The PDK used here is IHP SG13G2 with a modified .lib file: the timing, capacitance and power values were changed, while the .lef, .gds and wire RC files are unchanged. All results below are for the modified .lib, and differ from what the original PDK gives.

**src/rtl/alu_pkg.sv**
```systemverilog
// -----------------------------------------------------------------------------
// alu_pkg
// Shared definitions for the integer ALU, its decode path and the ALU share
// arbiter: 4-bit op code constants, the op legality check, the default data
// width and the response-register state type.
// -----------------------------------------------------------------------------
package alu_pkg;

    localparam int XLEN_DEFAULT = 32;

    localparam logic [3:0] OP_NONE = 4'd0;
    localparam logic [3:0] OP_ADD  = 4'd1;
    localparam logic [3:0] OP_SUB  = 4'd2;
    localparam logic [3:0] OP_AND  = 4'd3;
    localparam logic [3:0] OP_OR   = 4'd4;
    localparam logic [3:0] OP_XOR  = 4'd5;
    localparam logic [3:0] OP_SLL  = 4'd6;
    localparam logic [3:0] OP_SRA  = 4'd7;
    localparam logic [3:0] OP_SRL  = 4'd8;
    localparam logic [3:0] OP_SLT  = 4'd9;
    localparam logic [3:0] OP_SLTU = 4'd10;

    typedef enum logic {
        RSP_EMPTY = 1'b0,
        RSP_FULL  = 1'b1
    } rsp_state_e;

    // Legal op codes are NONE through SLTU; codes 11..15 are illegal.
    function automatic logic op_legal(input logic [3:0] op);
        return (op <= OP_SLTU);
    endfunction

endpackage

```
**src/rtl/rr_arb2.sv**
```systemverilog
// -----------------------------------------------------------------------------
// rr_arb2
// Two-input arbiter. Grants at most one requester per cycle when en_i is high
// and reset is released. Default build: round-robin using a last_grant bit
// (reset to 1 so requester 0 wins the first tie). With ALU_ARB_FIXED_PRIO_EN
// defined, requester 0 always wins ties and no last_grant state exists.
//
// Ports:
//   clk_i    clock
//   rst_ni   synchronous active-low reset (also masks grants while low)
//   req_i    [1:0] request vector
//   en_i     grant enable (downstream can take a result this cycle)
//   gnt_o    [1:0] one-hot grant (or zero)
// -----------------------------------------------------------------------------
module rr_arb2 (
    input  logic       clk_i,
    input  logic       rst_ni,
    input  logic [1:0] req_i,
    input  logic       en_i,
    output logic [1:0] gnt_o
);

    logic winner_s;

`ifdef ALU_ARB_FIXED_PRIO_EN
    // Fixed priority: requester 0 wins whenever it is valid.
    always_comb begin
        if (req_i[0]) begin
            winner_s = 1'b0;
        end else begin
            winner_s = 1'b1;
        end
    end
`else
    logic last_grant_q;
    logic last_grant_d;
    logic grant_any_s;

    // Winner selection: on a tie, the requester that did not win last time.
    always_comb begin
        if (req_i == 2'b11) begin
            winner_s = ~last_grant_q;
        end else if (req_i[1]) begin
            winner_s = 1'b1;
        end else begin
            winner_s = 1'b0;
        end
    end

    assign grant_any_s = en_i & rst_ni & (|req_i);

    // last_grant only moves when a grant is actually issued.
    always_comb begin
        last_grant_d = last_grant_q;
        if (grant_any_s) begin
            last_grant_d = winner_s;
        end else begin
            last_grant_d = last_grant_q;
        end
    end

    // last_grant register; reset to 1 so requester 0 wins the first tie.
    always_ff @(posedge clk_i) begin
        if (!rst_ni) begin
            last_grant_q <= 1'b1;
        end else begin
            last_grant_q <= last_grant_d;
        end
    end
`endif

    // Grant vector: only the winner, only if it is valid and enabled.
    always_comb begin
        gnt_o = 2'b00;
        if (en_i && rst_ni && req_i[winner_s]) begin
            gnt_o[winner_s] = 1'b1;
        end else begin
            gnt_o = 2'b00;
        end
    end

endmodule

```
**src/rtl/alu_share_arb.sv**
```systemverilog
// -----------------------------------------------------------------------------
// alu_share_arb
// Arbiter and issue sequencer for the shared integer ALU. Two requesters
// (0: integer pipeline, 1: branch/AGU) hand in op/operands over valid/ready;
// one is granted per cycle, its op/operands drive the combinational ALU and
// the result is captured into a one-entry response register tagged with the
// winner's ID. Illegal op codes (11..15) are driven to the ALU as NONE and
// produce rsp_result=0 with rsp_illegal=1.
//
// Configuration macro: ALU_ARB_FIXED_PRIO_EN (requester 0 always wins ties).
//
// Ports:
//   clk, rst_n                       clock, synchronous active-low reset
//   reqN_valid/ready/op/a/b (N=0,1)  requester handshakes and payload
//   alu_op, alu_a, alu_b             drive to the shared ALU
//   alu_result                       combinational ALU result
//   rsp_valid/ready/id/result/illegal response register handshake and fields
// -----------------------------------------------------------------------------
module alu_share_arb
    import alu_pkg::*;
#(
    parameter int XLEN = XLEN_DEFAULT
) (
    input  logic            clk,
    input  logic            rst_n,
    input  logic            req0_valid,
    output logic            req0_ready,
    input  logic [3:0]      req0_op,
    input  logic [XLEN-1:0] req0_a,
    input  logic [XLEN-1:0] req0_b,
    input  logic            req1_valid,
    output logic            req1_ready,
    input  logic [3:0]      req1_op,
    input  logic [XLEN-1:0] req1_a,
    input  logic [XLEN-1:0] req1_b,
    output logic [3:0]      alu_op,
    output logic [XLEN-1:0] alu_a,
    output logic [XLEN-1:0] alu_b,
    input  logic [XLEN-1:0] alu_result,
    output logic            rsp_valid,
    input  logic            rsp_ready,
    output logic            rsp_id,
    output logic [XLEN-1:0] rsp_result,
    output logic            rsp_illegal
);

    rsp_state_e      state_q, state_d;
    logic            id_q, id_d;
    logic [XLEN-1:0] result_q, result_d;
    logic            illegal_q, illegal_d;

    logic            can_issue_s;
    logic [1:0]      gnt_s;
    logic            accept_s;
    logic [3:0]      sel_op_s;
    logic [XLEN-1:0] sel_a_s, sel_b_s;
    logic            legal_s;

    // A new result can be taken if the register is empty or is draining now.
    assign can_issue_s = (state_q == RSP_EMPTY) | rsp_ready;

    rr_arb2 u_arb (
        .clk_i  (clk),
        .rst_ni (rst_n),
        .req_i  ({req1_valid, req0_valid}),
        .en_i   (can_issue_s),
        .gnt_o  (gnt_s)
    );

    assign req0_ready = gnt_s[0];
    assign req1_ready = gnt_s[1];
    assign accept_s   = |gnt_s;

    // Payload mux: the granted requester's op and operands.
    always_comb begin
        if (gnt_s[1]) begin
            sel_op_s = req1_op;
            sel_a_s  = req1_a;
            sel_b_s  = req1_b;
        end else begin
            sel_op_s = req0_op;
            sel_a_s  = req0_a;
            sel_b_s  = req0_b;
        end
    end

    assign legal_s = op_legal(sel_op_s);

    // ALU drive: idle as NONE with zero operands; illegal codes become NONE.
    always_comb begin
        alu_op = OP_NONE;
        alu_a  = '0;
        alu_b  = '0;
        if (accept_s) begin
            alu_op = legal_s ? sel_op_s : OP_NONE;
            alu_a  = sel_a_s;
            alu_b  = sel_b_s;
        end else begin
            alu_op = OP_NONE;
            alu_a  = '0;
            alu_b  = '0;
        end
    end

    // Response FSM next state and capture of the granted result.
    always_comb begin
        state_d   = state_q;
        id_d      = id_q;
        result_d  = result_q;
        illegal_d = illegal_q;
        case (state_q)
            RSP_EMPTY: begin
                if (accept_s) begin
                    state_d = RSP_FULL;
                end else begin
                    state_d = RSP_EMPTY;
                end
            end
            RSP_FULL: begin
                if (rsp_ready && !accept_s) begin
                    state_d = RSP_EMPTY;
                end else begin
                    state_d = RSP_FULL;
                end
            end
            default: begin
                state_d = RSP_EMPTY;
            end
        endcase
        if (accept_s) begin
            id_d      = gnt_s[1];
            result_d  = legal_s ? alu_result : {XLEN{1'b0}};
            illegal_d = ~legal_s;
        end else begin
            id_d      = id_q;
            result_d  = result_q;
            illegal_d = illegal_q;
        end
    end

    // Response register; reset discards any pending response.
    always_ff @(posedge clk) begin
        if (!rst_n) begin
            state_q   <= RSP_EMPTY;
            id_q      <= 1'b0;
            result_q  <= {XLEN{1'b0}};
            illegal_q <= 1'b0;
        end else begin
            state_q   <= state_d;
            id_q      <= id_d;
            result_q  <= result_d;
            illegal_q <= illegal_d;
        end
    end

    assign rsp_valid   = (state_q == RSP_FULL);
    assign rsp_id      = id_q;
    assign rsp_result  = result_q;
    assign rsp_illegal = illegal_q;

endmodule

```
**config.mk**
```make
export PLATFORM = ihp-sg13g2
export DESIGN_NAME = alu_share_arb
export DESIGN_NICKNAME = d
export VERILOG_FILES = /design/src/rtl/alu_pkg.sv /design/src/rtl/rr_arb2.sv /design/src/rtl/alu_share_arb.sv
export SDC_FILE = /design/constraint.sdc
export NUM_CORES = 1
export LEC_CHECK = 0
export ABC_AREA = 1
export BUFFER_PORTS_ARGS = -buffer_cell sg13g2_buf_4
export CAP_MARGIN = 20
export CORE_UTILIZATION = 41
export DETAILED_ROUTE_END_ITERATION = 10
export LIB_FILES = /design/modified/sg13g2_stdcell_typ_1p20V_25C.lib
export PLACE_DENSITY = 0.83
export SYNTH_ARGS = -nofsm -noshare
export SYNTH_HDL_FRONTEND = slang
export SYNTH_SLANG_ARGS = --single-unit
```
**constraint.sdc**
```tcl
create_clock -name clk -period 1.2 [get_ports clk]
set_clock_uncertainty 0.1 [all_clocks]
set_input_delay 0.12 -clock clk [delete_from_list [all_inputs] [get_ports clk]]
set_output_delay 0.12 -clock clk [all_outputs]
set_load 0.005 [all_outputs]
```
**ihp-sg13g2_excerpts/config.mk**
```make
# Some lines of ihp-sg13g2/config.mk
# The design's config.mk overrides what is set with ?=.
export DONT_USE_CELLS += \
sg13g2_lgcp_1 \
sg13g2_sighold \
sg13g2_slgcp_1 \
sg13g2_dfrbp_2
export IO_PLACER_V ?= Metal2
export IO_PLACER_H ?= Metal3
export MIN_ROUTING_LAYER    ?= Metal2
export MAX_ROUTING_LAYER    ?= Metal5
```
**ihp-sg13g2_excerpts/tech.lef**
```lef
# Some lines of ihp-sg13g2/lef/sg13g2_tech.lef
LAYER Metal1
  TYPE ROUTING ;
  DIRECTION HORIZONTAL ;
  PITCH 0.42 ;
  WIDTH 0.16 ;
END Metal1
LAYER Metal2
  TYPE ROUTING ;
  DIRECTION VERTICAL ;
  PITCH 0.48 ;
  WIDTH 0.20 ;
END Metal2
LAYER Metal3
  TYPE ROUTING ;
  DIRECTION HORIZONTAL ;
  PITCH 0.42 ;
  WIDTH 0.20 ;
END Metal3
LAYER Metal4
  TYPE ROUTING ;
  DIRECTION VERTICAL ;
  PITCH 0.48 ;
  WIDTH 0.20 ;
END Metal4
LAYER Metal5
  TYPE ROUTING ;
  DIRECTION HORIZONTAL ;
  PITCH 0.42 ;
  WIDTH 0.20 ;
END Metal5
# Some lines of ihp-sg13g2/lef/sg13g2_stdcell.lef
SITE CoreSite
  CLASS CORE ;
  SIZE 0.48 BY 3.78 ;
END CoreSite
```
**ihp-sg13g2_excerpts/setRC.tcl**
```tcl
# Some lines of ihp-sg13g2/setRC.tcl
# Resistance in kohm and capacitance in pF, per um of wire. Final timing uses extracted values instead.
set_layer_rc -layer Metal2 -resistance 2.53519E-03 -capacitance 1.69121E-04
set_layer_rc -layer Metal3 -resistance 1.54329E-03 -capacitance 1.82832E-04
set_layer_rc -layer Metal4 -resistance 6.31424E-04 -capacitance 1.66454E-04
set_layer_rc -layer Metal5 -resistance 6.84051E-04 -capacitance 8.57431E-05
set_wire_rc -signal -resistance 2.07259E-03 -capacitance 1.73072E-04
set_wire_rc -clock -resistance 2.48603E-03 -capacitance 1.44812E-04
```
**ihp-sg13g2_excerpts/modified/cells.lib**
```liberty
/* modified .lib (not the original values) */
/* Excerpt of the modified library that the flow read. It holds, for a selection of cell families,
   the type with the most total area after synthesis of run 1. Some cells of the worst setup path
   after synthesis of run 1 are included. Some of that path's arcs have their delay table, with only
   the index points near the path's slews and loads. Further tables are examples, with their first
   few index points only. Everything else is left out. */
/* /design/modified/sg13g2_stdcell_typ_1p20V_25C.lib (modified) */
library (sg13g2_stdcell_typ_1p20V_25C) {
  delay_model : table_lookup;
  capacitive_load_unit (1,pf);
  leakage_power_unit : "1pW";
  time_unit : "1ns";
  voltage_unit : "1V";
  nom_voltage : 1.2;
  power_lut_template (POWER_7x7ds1) {
    variable_1 : input_transition_time;
    variable_2 : total_output_net_capacitance;
  }
  lu_table_template (TIMING_DELAY_7x7ds1) {
    variable_1 : input_net_transition;
    variable_2 : total_output_net_capacitance;
  }
  power_lut_template (passive_POWER_7x1ds1) {
    variable_1 : input_transition_time;
  }
  cell (sg13g2_a21oi_1) {
    area : 9.072;
    pin (Y) {
      direction : "output";
      function : "!((A1*A2)+B1)";
      max_capacitance : 0.3;
      timing () {
        related_pin : "A1";
        timing_sense : negative_unate;
        timing_type : combinational;
        cell_fall (TIMING_DELAY_7x7ds1) {
          index_1 ("0.0186, 0.0966");
          index_2 ("0.001, 0.0234, 0.039");
          values ( \
            "0.0268513, 0.0913084, 0.134846", \
            "0.0466702, 0.119875, 0.163806" \
          );
        }
      }
    }
    pin (A1) {
      direction : "input";
      capacitance : 0.00343587;
      rise_capacitance : 0.00340395;
      fall_capacitance : 0.00346779;
    }
    pin (A2) {
      direction : "input";
      capacitance : 0.00347642;
      rise_capacitance : 0.00352923;
      fall_capacitance : 0.0034236;
    }
    pin (B1) {
      direction : "input";
      capacitance : 0.00328125;
      rise_capacitance : 0.00336163;
      fall_capacitance : 0.00320088;
    }
  }
  cell (sg13g2_a22oi_1) {
    area : 10.8486;
    cell_leakage_power : 55.546;
    pin (Y) {
      direction : "output";
      function : "!((A1*A2)+(B1*B2))";
      max_capacitance : 0.3;
    }
    pin (A1) {
      direction : "input";
      capacitance : 0.00353812;
      rise_capacitance : 0.00351185;
      fall_capacitance : 0.00356438;
    }
    pin (A2) {
      direction : "input";
      capacitance : 0.00352909;
      rise_capacitance : 0.00358765;
      fall_capacitance : 0.00347054;
    }
    pin (B1) {
      direction : "input";
      capacitance : 0.00346317;
      rise_capacitance : 0.00361956;
      fall_capacitance : 0.0033068;
    }
    pin (B2) {
      direction : "input";
      capacitance : 0.00343754;
      rise_capacitance : 0.00350982;
      fall_capacitance : 0.00336528;
    }
  }
  cell (sg13g2_buf_1) {
    area : 7.2576;
    cell_leakage_power : 61.7775;
    pin (X) {
      direction : "output";
      function : "A";
      max_capacitance : 0.3;
    }
    pin (A) {
      direction : "input";
      capacitance : 0.00203705;
      rise_capacitance : 0.00206346;
      fall_capacitance : 0.00201065;
    }
  }
  cell (sg13g2_buf_4) {
    area : 14.5152;
    pin (X) {
      direction : "output";
      function : "A";
      max_capacitance : 1.2;
      timing () {
        related_pin : "A";
        timing_sense : positive_unate;
        timing_type : combinational;
        cell_rise (TIMING_DELAY_7x7ds1) {
          index_1 ("0.0186, 0.0966, 0.174");
          index_2 ("0.001, 0.0936");
          values ( \
            "0.0772403, 0.159654", \
            "0.122693, 0.206396", \
            "0.154855, 0.241254" \
          );
        }
      }
    }
    pin (A) {
      direction : "input";
      capacitance : 0.00333193;
      rise_capacitance : 0.00347328;
      fall_capacitance : 0.0031906;
    }
  }
  cell (sg13g2_dfrbpq_1) {
    area : 48.9888;
    cell_leakage_power : 280.784;
    pin (Q) {
      direction : "output";
      function : "IQ";
      max_capacitance : 0.3;
      timing () {
        related_pin : "CLK";
        timing_sense : non_unate;
        timing_type : rising_edge;
        cell_rise (TIMING_DELAY_7x7ds1) {
          index_1 ("0.0186, 0.0966, 0.174");
          index_2 ("0.001, 0.0234");
          values ( \
            "0.187574, 0.265867", \
            "0.23266, 0.311642", \
            "0.263462, 0.3423" \
          );
        }
      }
    }
    pin (CLK) {
      direction : "input";
      capacitance : 0.00271429;
      rise_capacitance : 0.00290996;
      fall_capacitance : 0.002486;
      internal_power () {
        rise_power (passive_POWER_7x1ds1) {
          index_1 ("0.0186, 0.0966");
          values ( \
            "0.00817463, 0.00788877" \
          );
        }
      }
    }
    pin (D) {
      direction : "input";
      capacitance : 0.00139123;
      rise_capacitance : 0.00138134;
      fall_capacitance : 0.00140113;
    }
    pin (RESET_B) {
      direction : "input";
      capacitance : 0.00498493;
      rise_capacitance : 0.00499466;
      fall_capacitance : 0.00497681;
    }
    ff (IQ,IQN) {
      clear : "RESET_B'";
      clocked_on : "CLK";
      next_state : "D";
    }
  }
  cell (sg13g2_inv_1) {
    area : 5.4432;
    cell_leakage_power : 34.6518;
    pin (Y) {
      direction : "output";
      function : "!(A)";
      max_capacitance : 0.3;
      timing () {
        related_pin : "A";
        timing_sense : negative_unate;
        timing_type : combinational;
        cell_fall (TIMING_DELAY_7x7ds1) {
          index_1 ("0.0186, 0.0966");
          index_2 ("0.001, 0.0234");
          values ( \
            "0.0137198, 0.0497823", \
            "0.0273821, 0.0813165" \
          );
        }
      }
      internal_power () {
        related_pin : "A";
        rise_power (POWER_7x7ds1) {
          index_1 ("0.0186, 0.0966");
          index_2 ("0.001, 0.0234, 0.039");
          values ( \
            "0.00119951, 0.0015425, 0.00153778", \
            "0.00119916, 0.00135157, 0.00141213" \
          );
        }
      }
    }
    pin (A) {
      direction : "input";
      capacitance : 0.00341227;
      rise_capacitance : 0.00347385;
      fall_capacitance : 0.00335069;
    }
  }
  cell (sg13g2_nand2_2) {
    area : 10.8864;
    cell_leakage_power : 134.9;
    pin (Y) {
      direction : "output";
      function : "!(A*B)";
      max_capacitance : 0.6;
      timing () {
        related_pin : "B";
        timing_sense : negative_unate;
        timing_type : combinational;
        cell_rise (TIMING_DELAY_7x7ds1) {
          index_1 ("0.0186, 0.0966, 0.174");
          index_2 ("0.001, 0.0468");
          values ( \
            "0.0287969, 0.10568", \
            "0.0570641, 0.1562", \
            "0.0716033, 0.196614" \
          );
        }
      }
    }
    pin (A) {
      direction : "input";
      capacitance : 0.00497654;
      rise_capacitance : 0.00505896;
      fall_capacitance : 0.00489414;
    }
    pin (B) {
      direction : "input";
      capacitance : 0.00508469;
      rise_capacitance : 0.00529756;
      fall_capacitance : 0.00487182;
    }
  }
  cell (sg13g2_nor2b_1) {
    area : 9.072;
    cell_leakage_power : 58.6161;
    pin (Y) {
      direction : "output";
      function : "!(A+!B_N)";
      max_capacitance : 0.3;
      internal_power () {
        related_pin : "B_N";
        rise_power (POWER_7x7ds1) {
          index_1 ("0.0186, 0.0966, 0.174");
          index_2 ("0.001, 0.0234");
          values ( \
            "0.0044095, 0.00457853", \
            "0.00430881, 0.00452517", \
            "0.00427511, 0.00447384" \
          );
        }
      }
    }
    pin (A) {
      direction : "input";
      capacitance : 0.00324506;
      rise_capacitance : 0.00332709;
      fall_capacitance : 0.00316303;
    }
    pin (B_N) {
      direction : "input";
      capacitance : 0.00251518;
      rise_capacitance : 0.0025487;
      fall_capacitance : 0.00248167;
    }
  }
  cell (sg13g2_nor2b_2) {
    area : 12.7008;
    pin (Y) {
      direction : "output";
      function : "!(A+!B_N)";
      max_capacitance : 0.6;
      timing () {
        related_pin : "A";
        timing_sense : negative_unate;
        timing_type : combinational;
        cell_rise (TIMING_DELAY_7x7ds1) {
          index_1 ("0.0186, 0.0966, 0.174");
          index_2 ("0.001, 0.0468");
          values ( \
            "0.0215053, 0.116843", \
            "0.0359137, 0.14157", \
            "0.0431922, 0.165075" \
          );
        }
      }
    }
    pin (A) {
      direction : "input";
      capacitance : 0.00629553;
      rise_capacitance : 0.00646906;
      fall_capacitance : 0.00612202;
    }
    pin (B_N) {
      direction : "input";
      capacitance : 0.00297532;
      rise_capacitance : 0.00302477;
      fall_capacitance : 0.00292587;
    }
  }
  cell (sg13g2_nor3_1) {
    area : 9.072;
    pin (Y) {
      direction : "output";
      function : "!(A+B+C)";
      max_capacitance : 0.3;
      timing () {
        related_pin : "C";
        timing_sense : negative_unate;
        timing_type : combinational;
        cell_fall (TIMING_DELAY_7x7ds1) {
          index_1 ("0.0186, 0.0966");
          index_2 ("0.001, 0.0234");
          values ( \
            "0.0167049, 0.0513149", \
            "0.0331964, 0.0836101" \
          );
        }
      }
    }
    pin (A) {
      direction : "input";
      capacitance : 0.00334219;
      rise_capacitance : 0.00329684;
      fall_capacitance : 0.00338752;
    }
    pin (B) {
      direction : "input";
      capacitance : 0.00335471;
      rise_capacitance : 0.00334404;
      fall_capacitance : 0.00336539;
    }
    pin (C) {
      direction : "input";
      capacitance : 0.00321762;
      rise_capacitance : 0.00330356;
      fall_capacitance : 0.00313169;
    }
  }
  cell (sg13g2_o21ai_1) {
    area : 9.072;
    cell_leakage_power : 103.845;
    pin (Y) {
      direction : "output";
      function : "!((A1+A2)*B1)";
      max_capacitance : 0.3;
      timing () {
        related_pin : "A1";
        timing_sense : negative_unate;
        timing_type : combinational;
        cell_rise (TIMING_DELAY_7x7ds1) {
          index_1 ("0.0186, 0.0966, 0.174");
          index_2 ("0.001, 0.0234, 0.039");
          values ( \
            "0.0594889, 0.199028, 0.294576", \
            "0.08486, 0.227868, 0.323668", \
            "0.101357, 0.252551, 0.348701" \
          );
        }
      }
    }
    pin (A1) {
      direction : "input";
      capacitance : 0.00387728;
      rise_capacitance : 0.00398381;
      fall_capacitance : 0.00377076;
    }
    pin (A2) {
      direction : "input";
      capacitance : 0.00384169;
      rise_capacitance : 0.00405667;
      fall_capacitance : 0.00362671;
    }
    pin (B1) {
      direction : "input";
      capacitance : 0.00369107;
      rise_capacitance : 0.00379456;
      fall_capacitance : 0.00358759;
    }
  }
  cell (sg13g2_tiehi) {
    area : 7.2576;
    cell_leakage_power : 30.775;
    pin (L_HI) {
      direction : "output";
      function : "1";
    }
  }
}
```
# results with the modified .lib
Use of the excerpt's cells after synthesis of run 1
- instances and area (cell ; number ; total area (µm²)):
    dfrbpq_1 ; 36 ; 1763.6
    nor2b_1 ; 100 ; 907.2
    inv_1 ; 135 ; 734.8
    a22oi_1 ; 64 ; 694.3
    nor3_1 ; 35 ; 317.5
    buf_1 ; 13 ; 94.3
    a21oi_1 ; 7 ; 63.5
    buf_4 ; 1 ; 14.5
    nor2b_2 ; 1 ; 12.7
    nand2_2 ; 1 ; 10.9
    o21ai_1 ; 1 ; 9.1
    tiehi ; 1 ; 7.3
    types not in the excerpt (6) ; 30 ; 326.6
    total ; 425 ; 4956.3

Slew, load and delay along the worst setup path after synthesis of run 1
No wires, ideal clock.
- path kind: register -> register
- clock arrival at the launching flip-flop: 0.0000 ns
- arc by arc (cell ; timing arc ; edge in and out ; slew at the input (ns) ; fanout ; output load (pF) ; cell delay (ns) ; output arrival (ns)):
    dfrbpq_1 ; CLK->Q ; rise->rise ; 0.0000 ; 2 ; 0.0085 ; 0.2029 ; 0.2029
    inv_1 ; A->Y ; rise->fall ; 0.0550 ; 1 ; 0.0032 ; 0.0244 ; 0.2273
    nor2_1 ; B->Y ; fall->rise ; 0.0162 ; 2 ; 0.0098 ; 0.0608 ; 0.2881
    inv_1 ; A->Y ; rise->fall ; 0.0686 ; 2 ; 0.0083 ; 0.0380 ; 0.3261
    nand2_2 ; B->Y ; fall->rise ; 0.0282 ; 3 ; 0.0101 ; 0.0481 ; 0.3742
    buf_4 ; A->X ; rise->rise ; 0.0414 ; 10 ; 0.0356 ; 0.1215 ; 0.4957
    nor3_1 ; C->Y ; rise->fall ; 0.0574 ; 1 ; 0.0032 ; 0.0290 ; 0.5248
    nor2_1 ; B->Y ; fall->rise ; 0.0209 ; 2 ; 0.0060 ; 0.0458 ; 0.5706
    a21oi_1 ; A1->Y ; rise->fall ; 0.0485 ; 1 ; 0.0061 ; 0.0500 ; 0.6206
    nor2b_2 ; A->Y ; fall->rise ; 0.0409 ; 6 ; 0.0334 ; 0.0952 ; 0.7158
    buf_8 ; A->X ; rise->rise ; 0.1083 ; 10 ; 0.0330 ; 0.1201 ; 0.8359
    nor3_1 ; C->Y ; rise->fall ; 0.0368 ; 1 ; 0.0032 ; 0.0242 ; 0.8602
    nor2b_1 ; A->Y ; fall->rise ; 0.0339 ; 1 ; 0.0033 ; 0.0377 ; 0.8978
    nor2b_1 ; A->Y ; rise->fall ; 0.0345 ; 1 ; 0.0014 ; 0.0190 ; 0.9169
- arrival: 0.9169 ns
- data required time: 0.9609 ns
- path slack: 0.0440 ns

# results with the modified .lib
==> impl_metrics.json, run 1 <==
{
  "status": "stopped before the end",
  "stop_stage": "global routing",
  "firstError": "[ERROR DPL-0038] Utilization greater than 100%, impossible to legalize",
  "dp_slack_ns": -0.252,
  "row_count": 28,
  "synth_area_um2": 4960,
  "portBuffers": 277,
  "cts_made_buffers": 9,
  "ios": 278,
  "place_inst": 778,
  "postSynthAreaPerCell_um2": 11.7,
  "cts.sinks": 36,
  "place.gp.congestion": 0.719,
  "dpl.hpwl_um": 19700,
  "die-width_um": 145,
  "ys_ff_latch": 36,
  "synth_top_area_share_pct": 35.6,
  "yosysTopAreaCell": "dfrbpq_1",
  "ys_warn_count": 1,
  "cts_root_buffer": "buf_4",
  "dieHeight_um": 145,
  "start_util_pct": 42.8,
  "synth_cell_type_count": 18,
  "worstEndpointType": "primary output",
  "yosysMostFrequentCell": "inv_1",
  "synthCells": 425,
  "ys_seq_area_share_pct": 35.6,
  "ys.flop_type": "dfrbpq_1",
  "synth.area.top_cells": "dfrbpq_1 36%, nor2b_1 18%, inv_1 15%, a22oi_1 14%, nor3_1 6.4%",
  "crit_endpoint": "alu_b[25]",
  "cts_buffer_depth": 2,
  "synth_common_cells": "135 x inv_1, 100 x nor2b_1, 64 x a22oi_1",
  "grt_start_max_net_pins": 9,
  "htree_levels": 3
}
repair_timing:
action                                 in CTS
setup buffers                              15
resized for setup                         108
endpoints found under the hold margin      32
pin swaps                                   6
setup endpoints to repair                 103
hold buffers                               33
stage by stage:
| step | utilization (%) | cell area (um2) |
|---|---|---|
| global placement | 82.8 | 9590 |
| CTS | 97.4 | 11300 |
| floorplan | - | 5210 |
| detailed placement | 82.9 | 9600 |
kinds of logic after synthesis:
| family | Yosys count | share of synthesized area (%) |
|---|---|---|
| AOI/OAI and AO/OA | 72 | 15.5 |
| other | 1 | 0.146 |
| buffers and inverters | 163 | 20.8 |
| DFF | 36 | 35.6 |
| and+or+nand+nor | 153 | 28.0 |
==> run 2: changes to the inputs <==
Settings changed: CORE_UTILIZATION 41 to 40, PLACE_DENSITY 0.83 to default, PLACE_DENSITY_LB_ADDON from default to 0.15.
# results with the modified .lib
==> impl_metrics.json, run 2 <==
{
  "ys_ff_latch": 36,
  "diodes": 0,
  "cts_buffer_depth": 2,
  "worst-path-stages": 11,
  "postSynthAreaPerCell_um2": 11.7,
  "crit_slowest_cell": "dfrbpq_1",
  "timing.fmax_mhz": 621,
  "dp_slack_ns": -0.0844,
  "rsz0062_at_grt": "true",
  "drtPass1Iterations": 5,
  "cp_max_fo": 8,
  "cp-end-kind": "output port",
  "synth.area.top_cells": "dfrbpq_1 36%, nor2b_1 18%, inv_1 15%, a22oi_1 14%, nor3_1 6.4%",
  "leakagePower_nw": 125,
  "well_tap_count": 0,
  "grt_usage_pct": 16.7,
  "worstPathCellList": "inv_1 -> nor2_2 -> inv_2 -> nand2_2 -> buf_2 -> nor2_2 -> buf_8 -> buf_16 -> a22oi_1 -> inv_1 -> buf_8",
  "wirelength_metal2_um": 15800,
  "cp_top_family": "buffers and inverters",
  "drtIter0Drc": 673,
  "ys_warn_count": 1,
  "p_per_area_nw_per_um2": 335,
  "dpl.hpwl_um": 18900,
  "cts.sinks": 36,
  "slew_violations": 0,
  "setup_ws_ns": -0.411,
  "row_count": 29,
  "cts_root_buffer": "buf_4",
  "synth_cell_type_count": 18,
  "syn_to_final_growth_pct": 137,
  "violations": "setup timing",
  "fin_util_pct": 96.7,
  "report.final.hold_viol_count": 0,
  "grt_start_max_net_pins": 9,
  "metal3WireLength_um": 12300,
  "htree_levels": 3,
  "cts_tree": "done",
  "grt_antenna_before_repair": 0,
  "grt_pass1_wl_um": 38100,
  "critical-path-max-stage-delay_ns": 0.23,
  "finalCriticalPeriod_ns": 1.61,
  "portBuffers": 277,
  "start_util_pct": 40.8,
  "antenna_left": 0,
  "total_power_w": 0.00394,
  "final_common_cell": "buf_4",
  "synthCells": 425,
  "fillers": 155,
  "place.gp.congestion": 0.722,
  "wl_metal4_um": 5250,
  "die-width_um": 146,
  "hold_path_depth": 3,
  "crit_path_start_kind": "register",
  "dieHeight_um": 146,
  "drc": 0,
  "synth_area_um2": 4960,
  "yosysTopAreaCell": "dfrbpq_1",
  "ys.flop_type": "dfrbpq_1",
  "cts_made_buffers": 9,
  "nets": 1008,
  "place_area_um2": 9520,
  "drv_fanout": 0,
  "dieArea_um2": 21400,
  "finalSetupViolCount": 104,
  "cap_violations": 0,
  "worstHoldPathType": "primary input to register",
  "clkTransAtPathRegs_ns": 0.05,
  "grt_overflow": 0,
  "final_area_um2": 11800,
  "largest_register_ffs": 32,
  "tightest_slew_ns": 0.224,
  "rr_worst_depth": 15,
  "drt-total-wl_um": 33800,
  "vdd_ir_drop_max_uv": 7150,
  "path_buf_inv": 7,
  "clk_latency_ns": 0.26,
  "status": "finished, violations left",
  "ios": 278,
  "grt_pass1_vias": 4609,
  "fin_crit_sh_pct": 134,
  "cp.arrival_ns": 1.39,
  "yosysMostFrequentCell": "inv_1",
  "drive_gt1_share_pct": 47.7,
  "worstPathRequired_ns": 0.98,
  "slew_headroom_pct": 91.1,
  "synth_top_area_share_pct": 35.6,
  "most-common-layout-cells": "241 x buf_4, 132 x inv_1, 97 x nor2b_1",
  "setup_tns_ns": -34.28,
  "synth_common_cells": "135 x inv_1, 100 x nor2b_1, 64 x a22oi_1",
  "path_class": "register to output port",
  "viasPerCell": 6.37,
  "ys_seq_area_share_pct": 35.6,
  "coreArea_um2": 12200,
  "vias": 5333,
  "wl_per_cell_um": 40.4
}
==> run 2: report_power, final <==
part / internal [W] / switching, W / total [W]
logic: 0.00124 / 0.000637 / 0.00188
registers: 0.00125 / 0.0000264 / 0.00128
clock network: 0.000447 / 0.000335 / 0.000781
total: 0.00294 / 0.000998 / 0.00394
==> run 2: final cells by class <==
type	count	area, um2	share of cell area [%]
Timing Repair Buffer	392	6350	54.0
Multi-Input combinational cell	225	2470	21.0
Sequential cell	36	1760	15.0
Inverter	135	740	6.30
Tie cell	36	261	2.22
Clock buffer	13	167	1.42
==> run 2: worst min-delay path: cells and delay by family <==
| family | cells | cell delay, ns |
|---|---|---|
| AND/OR/NAND/NOR | 1 | 0.07 |
| buffers and inverters | 2 | 0.19 |
==> run 2: through the flow <==
| step | instances | hold WS [ns] |
|---|---|---|
| after floorplan | 460 | 0.151 |
| after global placement | 776 | 0.218 |
| after detailed placement | 776 | 0.221 |
| after CTS | 831 | 0.0218 |
| after global routing | 837 | 0.0353 |
| final | 837 | 0.0626 |
==> run 2: final timing paths <==
path	slack (ns)	start	endpoint
worst max register to register	-0.34	rsp_valid	rsp_result[17]
worst min register to register	0.28	rsp_illegal	rsp_illegal
worst max-delay path	-0.41	rsp_valid	alu_b[5]
worst min-delay path	0.06	rst_n	rsp_result[6]
==> run 2: cells by family after synthesis <==
logic type | Yosys count | share of synthesized area, %
simple gates | 153 | 28.0
other cells | 1 | 0.146
compound gates | 72 | 15.5
buf+inv | 163 | 20.8
flops | 36 | 35.6
==> run 2: timing repair <==
| item | in CTS | in global routing |
|---|---|---|
| hold buffers | 32 | 0 |
| setup endpoints to repair | 102 | 104 |
| gates resized for setup | 121 | 66 |
| setup buffers | 10 | 9 |
| pin swaps | 8 | 17 |
| hold endpoints to repair | 32 | 0 |
==> run 2: metal layers <==
metal | track usage, % | part of all wire (%)
Metal4 | 2.79 | 16
Metal2 | 44.4 | 47
Metal3 | 22.2 | 36
Metal5 | 0.697 | 1.5
Note: power is estimated with default switching activity, not from simulation.
==> run 3: changes to the inputs <==
Settings changed: CORE_UTILIZATION 40 to 41.
# results with the modified .lib
==> impl_metrics.json, run 3 <==
{
  "post_cts_resize_count": 114,
  "dieHeight_um": 145,
  "status": "stopped before the end",
  "stop_stage": "clock tree synthesis",
  "dpl.hpwl_um": 19400,
  "cts_root_buffer": "buf_4",
  "synth_common_cells": "135 x inv_1, 100 x nor2b_1, 64 x a22oi_1",
  "synth_cell_type_count": 18,
  "ys_ff_latch": 36,
  "postSynthAreaPerCell_um2": 11.7,
  "cts_hold_buf": 31,
  "yosysTopAreaCell": "dfrbpq_1",
  "portBuffers": 277,
  "cts_made_buffers": 9,
  "synth_top_area_share_pct": 35.6,
  "synthCells": 425,
  "firstError": "[ERROR DPL-0033] detailed placement checks failed during check placement.",
  "cts.sinks": 36,
  "synth.area.top_cells": "dfrbpq_1 36%, nor2b_1 18%, inv_1 15%, a22oi_1 14%, nor3_1 6.4%",
  "cts_buffer_depth": 2,
  "ys_warn_count": 1,
  "ys_seq_area_share_pct": 35.6,
  "die-width_um": 145,
  "postCtsSetupBuffers": 14,
  "row_count": 28,
  "start_util_pct": 42.8,
  "yosysMostFrequentCell": "inv_1",
  "htree_levels": 3,
  "synth_area_um2": 4960,
  "ios": 278,
  "place.gp.congestion": 0.727,
  "ys.flop_type": "dfrbpq_1"
}
## run 3: cell counts after synthesis
No cell type changed its count.
## run 3: kinds of logic after synthesis
family	Yosys count	synth area share, %
AND/OR/NAND/NOR	153	28.0
AO/OA/AOI/OAI	72	15.5
other	1	0.146
buffers and inverters	163	20.8
flip-flops	36	35.6
## run 3: stage by stage
stage | hold slack, ns | cells | setup TNS [ns] | worst slack, ns | area (um2)
after floorplan | 0.151 | 460 | 0 | 0.0440 | 5210
after global placement | 0.221 | 770 | -3.72 | -0.0906 | 9530
after detailed placement | 0.224 | 770 | -9.92 | -0.163 | 9530
